### config.mk
export PLATFORM = ihp-sg13g2
export DESIGN_NAME = rc_cmp_pulse_meter
export DESIGN_NICKNAME = d
export VERILOG_FILES = /design/src/rtl/rc_cmp_pkg.sv /design/src/rtl/rc_cmp_sync.sv /design/src/rtl/rc_cmp_pulse_meter.sv
export SDC_FILE = /design/constraint.sdc
export NUM_CORES = 1
export LEC_CHECK = 0
export BUFFER_PORTS_ARGS = -buffer_cell sg13g2_buf_2
export CORE_UTILIZATION = 50
export CTS_BUF_LIST = sg13g2_buf_4 sg13g2_buf_8 sg13g2_buf_16
export DETAILED_ROUTE_END_ITERATION = 16
export GPL_ROUTABILITY_DRIVEN = 1
export GPL_TIMING_DRIVEN = 0
export MAX_ROUTING_LAYER = Metal4
export PLACE_DENSITY = 0.82
export SETUP_SLACK_MARGIN = 0.1
export SLEW_MARGIN = 5
export SYNTH_ARGS = -nofsm -noshare
export SYNTH_HDL_FRONTEND = slang
export SYNTH_SLANG_ARGS = --single-unit
### constraint.sdc
create_clock -name clk -period 3.8 [get_ports clk]
set_input_delay 0.19 -clock clk [delete_from_list [all_inputs] [get_ports clk]]
set_output_delay 0.19 -clock clk [all_outputs]
set_load 0.01 [all_outputs]
### src/rtl/rc_cmp_pkg.sv
// Shared types and constants for the RC comparator pulse meter.
package rc_cmp_pkg;

   typedef enum logic [1:0] {IDLE, ARMED, MEASURE, REPORT} meter_state_t;

   localparam int CMP_WIDTH_DEFAULT = 16;
   localparam int GLITCH_CNT_W      = 8;

endpackage

### src/rtl/rc_cmp_sync.sv
// Multi-flop synchroniser bringing the asynchronous comparator bit into clk.
module rc_cmp_sync #(
   parameter int SYNC_STAGES = 2
) (
   input  logic clk,
   input  logic rst,
   input  logic cmp_in,
   output logic cmp_s
);

   logic [SYNC_STAGES-1:0] sync_q;

   // NOTE: sequential state uses <= so every flop samples pre-edge values.
   always_ff @(posedge clk) begin
      if (!rst) sync_q <= '0;
      else      sync_q <= {sync_q[SYNC_STAGES-2:0], cmp_in};
   end

   assign cmp_s = sync_q[SYNC_STAGES-1];

endmodule

### src/rtl/rc_cmp_pulse_meter.sv
// Measures glitch-filtered high pulses of the synchronised comparator bit and
// reports each width on a valid/ready port.
module rc_cmp_pulse_meter
   import rc_cmp_pkg::*;
#(
   parameter int WIDTH       = CMP_WIDTH_DEFAULT,
   parameter int SYNC_STAGES = 2,
   parameter int MIN_PULSE   = 2
) (
   input  logic                    clk,
   input  logic                    rst,
   input  logic                    en,
   input  logic                    cmp_in,
   output logic [WIDTH-1:0]        width_out,
   output logic                    width_valid,
   input  logic                    width_ready,
   output logic                    saturated,
   output logic [GLITCH_CNT_W-1:0] glitch_cnt,
   output logic                    busy
);

   localparam logic [WIDTH-1:0]        CNT_MAX    = '1;
   localparam logic [WIDTH-1:0]        MIN_LEN    = WIDTH'(MIN_PULSE);
   localparam logic [GLITCH_CNT_W-1:0] GLITCH_MAX = '1;

   meter_state_t            state, state_d;
   logic [WIDTH-1:0]        cnt, cnt_d, width_d;
   logic                    sat, sat_d, saturated_d, valid_d;
   logic [GLITCH_CNT_W-1:0] glitch_d;
   logic [SYNC_STAGES-1:0]  fill;
   logic                    primed, cmp_s;

   rc_cmp_sync #(.SYNC_STAGES(SYNC_STAGES)) u_sync (
      .clk    (clk),
      .rst    (rst),
      .cmp_in (cmp_in),
      .cmp_s  (cmp_s)
   );

   // The synchroniser holds stale zeros right after reset; don't arm until
   // cmp_s reflects samples taken after reset release.
   assign primed = fill[SYNC_STAGES-1];

   always_ff @(posedge clk) begin
      if (!rst) begin
         state       <= IDLE;
         cnt         <= '0;
         sat         <= 1'b0;
         width_out   <= '0;
         saturated   <= 1'b0;
         width_valid <= 1'b0;
         glitch_cnt  <= '0;
         fill        <= '0;
      end else begin
         state       <= state_d;
         cnt         <= cnt_d;
         sat         <= sat_d;
         width_out   <= width_d;
         saturated   <= saturated_d;
         width_valid <= valid_d;
         glitch_cnt  <= glitch_d;
         fill        <= {fill[SYNC_STAGES-2:0], 1'b1};
      end
   end

   always_comb begin
      // NOTE: every next-state value is defaulted first so no path infers a latch.
      state_d     = state;
      cnt_d       = cnt;
      sat_d       = sat;
      width_d     = width_out;
      saturated_d = saturated;
      valid_d     = width_valid;
      glitch_d    = glitch_cnt;

      if (!en) begin
         state_d = IDLE;
         valid_d = 1'b0;
      end else begin
         unique case (state)
            IDLE: begin
               if (primed && !cmp_s) state_d = ARMED;
            end
            ARMED: begin
               if (cmp_s) begin
                  state_d = MEASURE;
                  cnt_d   = WIDTH'(1);
                  sat_d   = 1'b0;
               end
            end
            MEASURE: begin
               if (cmp_s) begin
                  if (cnt != CNT_MAX) cnt_d = cnt + WIDTH'(1);
                  sat_d = (cnt_d == CNT_MAX);
               end else if (cnt >= MIN_LEN) begin
                  width_d     = cnt;
                  saturated_d = sat;
                  valid_d     = 1'b1;
                  state_d     = REPORT;
               end else begin
                  if (glitch_cnt != GLITCH_MAX) glitch_d = glitch_cnt + GLITCH_CNT_W'(1);
                  cnt_d   = '0;
                  state_d = ARMED;
               end
            end
            REPORT: begin
               if (width_ready) begin
                  valid_d = 1'b0;
                  cnt_d   = '0;
                  sat_d   = 1'b0;
                  state_d = IDLE;
               end
            end
            default: state_d = IDLE;
         endcase
      end
   end

   assign busy = (state == MEASURE) || (state == REPORT);

endmodule

==> flow_summary.yaml, run 1 <==
timing:
  max_freq_ghz: 0.558
  final_hold_viol_count: 0
  drv_fanout: 0
  worst_pin_slew_ps: 434
  fin_tns_setup_ps: 0
  setup_viol: 0
  relSlewSlack: 0.827
  finalClockSkew_ps: 6.88
  min_period_ps: 1790
  slew_viol_final: 0
  fin_crit_sh: 0.472
  whs_ps: 50.1
  rsz0062_at_grt: "no"
place:
  post-place-cells: 407
  dp_hpwl_mm: 7.26
  dpl-instance-area_um2: 5690
  routabilityCongestion: 0.613
  port_buffers: 31
floorplanning:
  rows: 25
  die_area_um2: 18100
  die_h_um: 135
  num_tap_cells: 0
  core_um2: 9340
  start_util: 0.530
  ios: 32
  die_w_um: 135
layout:
  fin_nets: 423
  syn_to_final_growth_pct: 18.3
  final_cell_mix: "49 x dfrbpq_1, 49 x tiehi, 37 x nand2_1"
  design_area_um2: 5860
  diodes: 0
  drive_gt1_frac: 0.128
  finalNonFillerCells: 423
  nFillCells: 511
synth:
  avgSynthCellArea_um2: 15.8
  synth_top_cell_area_share: 0.485
  ys_warn_count: 1
  synth_top_area_cell: "dfrbpq_1"
  ys_ff_latch: 49
  ys_seq_area_frac: 0.485
  ys_types: 29
  postSynthCellCount: 313
  ys_top_cells_by_area: "dfrbpq_1 48%, nand2_1 5.4%, o21ai_1 5.3%, mux2_1 3.7%, a21oi_1 3.5%"
  synth_area_um2: 4950
pwr:
  leakage_nw: 239
  vdd_ir_drop_max_mv: 1.33
  p_per_area_nw_per_um2: 158
detailed_routing:
  avgRoutedWirePerCell_um: 22.4
  drt_pass1_iterations: 4
  wl_metal2_mm: 4.81
  vias: 2522
  drtAntennaViolNets: 0
  routed_wl_mm: 9.49
  wl_metal4_um: 672
  drt_iter0_drc: 178
  drt-vias-per-instance: 5.96
  metal3_length_mm: 4.01
  drcViolationCount: 0
cts:
  cts_tree: "done"
  clk_latency_ps: 230
  clkSinkCount: 49
  htreeDepth: 3
  cts-root-buf: "buf_4"
  cts_resized: 0
  hold_buffers: 0
  ctsLongestPathBuffers: 2
  cts_buffers: 9
  path_clk_slew_ps: 50
  post-cts-setup-buffer-count: 0
flow_run:
  drv_cap: 0
global_route:
  track_usage: 0.105
  overflow: 0
  grt_pass1_vias: 2489
  grt_pass1_wl_mm: 15.5
  grt_start_max_net_pins: 9
  antenna_found_initial: 0
setup_path:
  crit_arrival_ps: 1910
  endpoint_kind: "flip-flop"
  critPathRequiredTime_ps: 3920
  cp-start-kind: "flip-flop"
  critPathKind: "flip-flop to flip-flop"
  cp_max_fo: 8
outcome:
  run_status: "finished clean"
min_path:
  hold_class: "input port to flip-flop"
metrics by stage:
| step | total power, mW | setup slack, ps | utilization |
|---|---|---|---|
| final | 0.926 | 2010 | 0.627 |
| after global routing | 0.955 | 1830 | 0.627 |
| after CTS | 0.933 | 2000 | 0.627 |
| after detailed placement | 0.726 | 2040 | 0.609 |
| after global placement | 0.724 | 2360 | 0.597 |
| after floorplan | 0.720 | 2570 | - |
routing by layer:
metal	part of all wire	vias up	track usage
Metal1	-	1287	-
Metal2	0.51	1093	0.192
Metal4	0.071	0	0.00312
Metal3	0.42	142	0.116
Metal5	0	-	-
Yosys cell counts:
master and instances:
nor2_1 22, a21o_1 6, xnor2_1 6, inv_1 16, nand3b_1 1, and4_1 1, nand3_1 9, nand4_1 12
mux2_1 10, buf_8 3, buf_4 3, nand2_1 37, dfrbpq_1 49, and2_1 19, nor4_1 12, nand2b_1 6
and3_1 2, a221oi_1 5, buf_1 10, o21ai_1 29, nor2b_1 4, or4_1 1, tiehi 1, nor3_1 10
buf_2 5, or3_1 2, or2_1 10, nor4_2 3, a21oi_1 19
kinds of logic after synthesis:
logic type | share of synthesized area
and+or+nand+nor | 0.277
DFF | 0.485
xor gates and xnor gates | 0.0176
other | 0.00147
AOI/OAI and AO/OA | 0.118
buffers and inverters | 0.0645
muxes | 0.0366
state kept, by name (all words and copies together), names as in the netlist:
register       cells
cnt               16
glitch_cnt         8
state              2
saturated          1
width_valid        1
sat                1
width_out         16
fill               2
u_sync.sync_q      2
final timing paths:
| path | from | endpoint | slack (ps) | cells after the start |
|---|---|---|---|---|
| worst min-delay path | rst | fill[0] | 50 | 1 |
| worst max-delay path | cnt[11] | cnt[1] | 2010 | 10 |
| worst max register to register | cnt[11] | cnt[1] | 2010 | 10 |
| worst min register to register | fill[0] | fill[1] | 270 | 1 |
worst max-delay path: stages, from the launching register on:
cell and delay [ps]:
dfrbpq_1 190, buf_8 80, buf_1 140, nor4_2 140, nand4_1 240, a221oi_1 200, buf_2 190, buf_8 100
buf_1 170, a21oi_1 110, a21o_1 120
power by group:
group | total, mW | switching, mW | internal [mW]
clock network | 0.209 | 0.116 | 0.0929
registers | 0.698 | 0.000958 | 0.697
logic | 0.0195 | 0.0149 | 0.00457
total | 0.926 | 0.132 | 0.794
area by class of cell:
class | instances | area [µm²] | area share
multi-input combinational | 226 | 2230 | 0.380
timing repair buffer | 46 | 390 | 0.0666
sequential | 49 | 2400 | 0.410
tie | 49 | 356 | 0.0607
clock inverter | 7 | 38.1 | 0.00650
buffer | 21 | 232 | 0.0396
inverter | 16 | 87.1 | 0.0149
clock buffer | 9 | 131 | 0.0223
Power figures use the tool's default switching activity.
==> inputs of run 2 (changes only) <==
==> constraint.sdc (replaced) <==
create_clock -name clk -period 1.8 [get_ports clk]
set_input_delay 0.09 -clock clk [delete_from_list [all_inputs] [get_ports clk]]
set_output_delay 0.09 -clock clk [all_outputs]
set_load 0.01 [all_outputs]
==> flow_summary.yaml, run 2 (synthesis gave the netlist of run 1 again) <==
setup_path:
  cp-start-kind: "flip-flop"
  cp_max_fo: 8
  crit_arrival_ps: 1700
  endpoint_kind: "flip-flop"
  critPathRequiredTime_ps: 1920
  critPathKind: "flip-flop to flip-flop"
global_route:
  track_usage: 0.105
  overflow: 0
  grt_start_max_net_pins: 9
  grt_pass1_vias: 2494
  antenna_found_initial: 0
  grt_pass1_wl_mm: 15.5
timing:
  max_freq_ghz: 0.631
  final_hold_viol_count: 0
  rsz0062_at_grt: "no"
  worst_pin_slew_ps: 430
  relSlewSlack: 0.829
  setup_viol: 0
  slew_viol_final: 0
  whs_ps: 40.5
  min_period_ps: 1590
  finalClockSkew_ps: 5.86
  fin_tns_setup_ps: 0
  fin_crit_sh: 0.881
  drv_fanout: 0
pwr:
  p_per_area_nw_per_um2: 328
  leakage_nw: 236
  p_total_mw: 1.96
  vdd_ir_drop_max_mv: 3.95
place:
  port_buffers: 31
  dp_hpwl_mm: 7.26
  routabilityCongestion: 0.613
layout:
  drive_gt1_frac: 0.149
  largestRegisters: "cnt (16), width_out (16), glitch_cnt (8)"
  nFillCells: 499
  syn_to_final_growth_pct: 20.7
  post-route-util: 0.640
  final_cell_mix: "49 x dfrbpq_1, 49 x tiehi, 41 x buf_2"
  diodes: 0
  fin_nets: 430
cts:
  ctsLongestPathBuffers: 2
  htreeDepth: 3
  path_clk_slew_ps: 50
  cts_tree: "done"
  clk_latency_ps: 240
  cts-root-buf: "buf_4"
  cts_buffers: 9
  clkSinkCount: 49
detailed_routing:
  wl_metal2_mm: 4.94
  drtAntennaViolNets: 0
  wl_metal4_um: 579
  drcViolationCount: 0
  metal3_length_mm: 4.04
  avgRoutedWirePerCell_um: 22.2
  vias: 2540
  dr.max_layer_used: "Metal4"
  drt_iter0_drc: 224
  drt-vias-per-instance: 5.91
  routed_wl_mm: 9.56
  drt_pass1_iterations: 4
floorplanning:
  core_um2: 9340
  ios: 32
  start_util: 0.530
  die_h_um: 135
  die_w_um: 135
  rows: 25
  die_area_um2: 18100
  num_tap_cells: 0
outcome:
  run_status: "finished clean"
min_path:
  hold_class: "input port to flip-flop"
flow_run:
  drv_cap: 0
==> run 2: cell count changes in the layout (fill, tap and decap cells not counted), moves of 2 or more <==
cell           before  now
buf_2              36   41
buf_1              25   22
buf_4              12   14
dlygate4sd3_1       0    2
==> run 2: per-stage QoR <==
step | instances | cell area, µm² | worst slack [ps]
6_report | 430 | 5980 | 215
5_1_grt | 430 | 5980 | 99.4
4_1_cts | 426 | 5910 | 110
3_5_place_dp | 407 | 5690 | 43.3
3_3_place_gp | 392 | 5580 | 360
2_1_floorplan | 361 | 5300 | 570
==> run 2: what timing repair did <==
action / in CTS / in global routing
setup buffers: 1 / 4
hold endpoints to repair: 2 / 0
hold buffers: 2 / 0
pin swaps: 1 / 1
setup endpoints to repair: 16 / 23
gates resized for setup: 4 / 5
==> run 2: power breakdown <==
group | internal [mW] | switching, mW
Sequential | 1.47 | 0.00200
Clock | 0.196 | 0.245
Combinational | 0.0121 | 0.0322
Total | 1.68 | 0.279
==> run 2: area by class of cell <==
cell class / instances / area [µm²] / share of cell area
Clock inverter: 7 / 38.1 / 0.00638
Sequential cell: 49 / 2400 / 0.402
Inverter: 16 / 87.1 / 0.0146
Tie cell: 49 / 356 / 0.0595
Buffer: 21 / 238 / 0.0398
Timing Repair Buffer: 53 / 494 / 0.0826
Multi-Input combinational cell: 226 / 2230 / 0.374
Clock buffer: 9 / 131 / 0.0219
==> run 2: worst paths after layout <==
check	end	cells after the start	slack, ps	from
setup / recovery	glitch_cnt[6]	10	210	cnt[11]
hold / removal	width_valid	3	40	en
setup reg to reg	glitch_cnt[6]	10	210	cnt[11]
hold reg to reg	fill[1]	1	270	fill[0]
==> run 2: routing by layer <==
layer   global-route usage  vias up
Metal1                   -     1299
Metal2               0.193     1113
Metal3               0.116      128
Metal4             0.00312        0
Metal5                   -        -
==> run 2: critical path: stages, from the launching register on <==
cell	delay (ps)
dfrbpq_1	190
buf_8	80
buf_2	110
nor4_2	130
nand4_1	130
buf_2	120
buf_1	100
buf_1	170
nor3_1	190
mux2_1	200
nor2_1	50
==> inputs of run 3 (changes only) <==
--- a/config.mk
+++ b/config.mk
@@ -13,7 +13,9 @@
 export GPL_TIMING_DRIVEN = 0
 export MAX_ROUTING_LAYER = Metal4
 export PLACE_DENSITY = 0.82
+export RECOVER_POWER = 25
 export SETUP_SLACK_MARGIN = 0.1
+export SKIP_LAST_GASP = 1
 export SLEW_MARGIN = 5
 export SYNTH_ARGS = -nofsm -noshare
 export SYNTH_HDL_FRONTEND = slang
==> flow_summary.yaml, run 3 (synthesis gave the netlist of run 1 again) <==
detailed_routing:
  drtAntennaViolNets: 0
  wl_metal4_um: 647
  drt-vias-per-instance: 5.89
  wl_metal2_mm: 4.84
  drt_iter0_drc: 184
  drt_pass1_iterations: 4
  avgRoutedWirePerCell_um: 22.2
  metal3_length_mm: 4.05
  drcViolationCount: 0
  routed_wl_mm: 9.54
  vias: 2531
setup_path:
  cp-start-kind: "flip-flop"
  crit_arrival_ps: 1720
  cp_max_fo: 8
  critPathKind: "flip-flop to flip-flop"
  endpoint_kind: "flip-flop"
  critPathRequiredTime_ps: 1920
global_route:
  antenna_found_initial: 0
  grt_pass1_vias: 2494
  grt_start_max_net_pins: 9
  grt_pass1_wl_mm: 15.5
  track_usage: 0.105
  overflow: 0
cts:
  cts_tree: "done"
  clk_latency_ps: 240
  cts-root-buf: "buf_4"
  ctsLongestPathBuffers: 2
  cts_buffers: 9
  path_clk_slew_ps: 50
  htreeDepth: 3
  clkSinkCount: 49
place:
  dpl-instance-area_um2: 5690
  routabilityCongestion: 0.613
  port_buffers: 31
  dp_hpwl_mm: 7.26
timing:
  fin_tns_setup_ps: 0
  setup_viol: 0
  rsz0062_at_grt: "no"
  finalClockSkew_ps: 5.65
  max_freq_ghz: 0.626
  slew_viol_final: 0
  relSlewSlack: 0.825
  min_period_ps: 1600
  final_hold_viol_count: 0
  drv_fanout: 0
  whs_ps: 41.1
  fin_crit_sh: 0.888
  worst_pin_slew_ps: 438
floorplanning:
  start_util: 0.530
  rows: 25
  die_w_um: 135
  num_tap_cells: 0
  ios: 32
  die_h_um: 135
  die_area_um2: 18100
  core_um2: 9340
flow_run:
  drv_cap: 0
layout:
  final_cell_mix: "49 x dfrbpq_1, 49 x tiehi, 41 x buf_1"
  register_area_um2: 2400
  multiInputGateArea_um2: 2230
  largestRegisters: "cnt (16), width_out (16), glitch_cnt (8)"
  fin_nets: 430
  drive_gt1_frac: 0.105
  syn_to_final_growth_pct: 20.0
  nFillCells: 513
  diodes: 0
  design_area_um2: 5940
outcome:
  run_status: "finished clean"
pwr:
  vdd_ir_drop_max_mv: 4.00
  leakage_nw: 234
  p_per_area_nw_per_um2: 329
min_path:
  hold_class: "input port to flip-flop"
## run 3: changes by cell type in the layout (fill, tap and decap cells not counted)
cell,change
buf_1,+19
buf_2,-19
## run 3: critical path: stages, from the launching register on
cell and delay [ps]:
dfrbpq_1 170, buf_2 70, buf_1 150, nor3_1 110
nand4_1 130, buf_2 120, a221oi_1 170, buf_4 160
buf_8 70, buf_2 120, a21oi_1 80, a21o_1 110
## run 3: power by group
group / switching, mW / internal (mW) / total [mW]
Sequential: 0.00198 / 1.47 / 1.47
Combinational: 0.0319 / 0.0119 / 0.0438
Clock: 0.245 / 0.196 / 0.441
## run 3: layer usage
metal / up-vias / track usage / part of all wire
Metal1: 1300 / - / -
Metal2: 1094 / 0.193 / 0.51
Metal3: 137 / 0.116 / 0.42
Metal4: 0 / 0.00312 / 0.068
Metal5: - / - / 0
## run 3: final cells by class
class | instances | area share
sequential | 49 | 0.404
multi-input combinational | 226 | 0.376
timing repair buffer | 53 | 0.0773
tie | 49 | 0.0598
buffer | 21 | 0.0400
clock buffer | 9 | 0.0220
inverter | 16 | 0.0147
clock inverter | 7 | 0.00641
## run 3: timing repair
action | 4_1_cts | 5_1_grt
gates cloned | 0 | 0
pin swaps | 1 | 1
endpoints found under the setup margin | 16 | 23
gates resized for setup | 4 | 5
setup buffers | 1 | 4
hold endpoints to repair | 2 | 0
hold buffers | 2 | 0
## run 3: final timing paths
| kind | startpoint | endpoint | slack [ps] | depth (start not counted) |
|---|---|---|---|---|
| setup / recovery | cnt[13] | cnt[1] | 200 | 11 |
| hold / removal | en | width_valid | 40 | 3 |
| setup reg to reg | cnt[13] | cnt[1] | 200 | 11 |
| hold reg to reg | fill[0] | fill[1] | 270 | 1 |
## run 3: metrics by stage
step            util  worst slack (ps)  power, mW  instances
6_report       0.636               202       1.96        430
3_5_place_dp   0.609              43.3       1.53        407
2_1_floorplan      -               570       1.52        361
3_3_place_gp   0.597               360       1.53        392
5_1_grt        0.636              99.5       2.02        430
4_1_cts        0.633               110       1.97        426
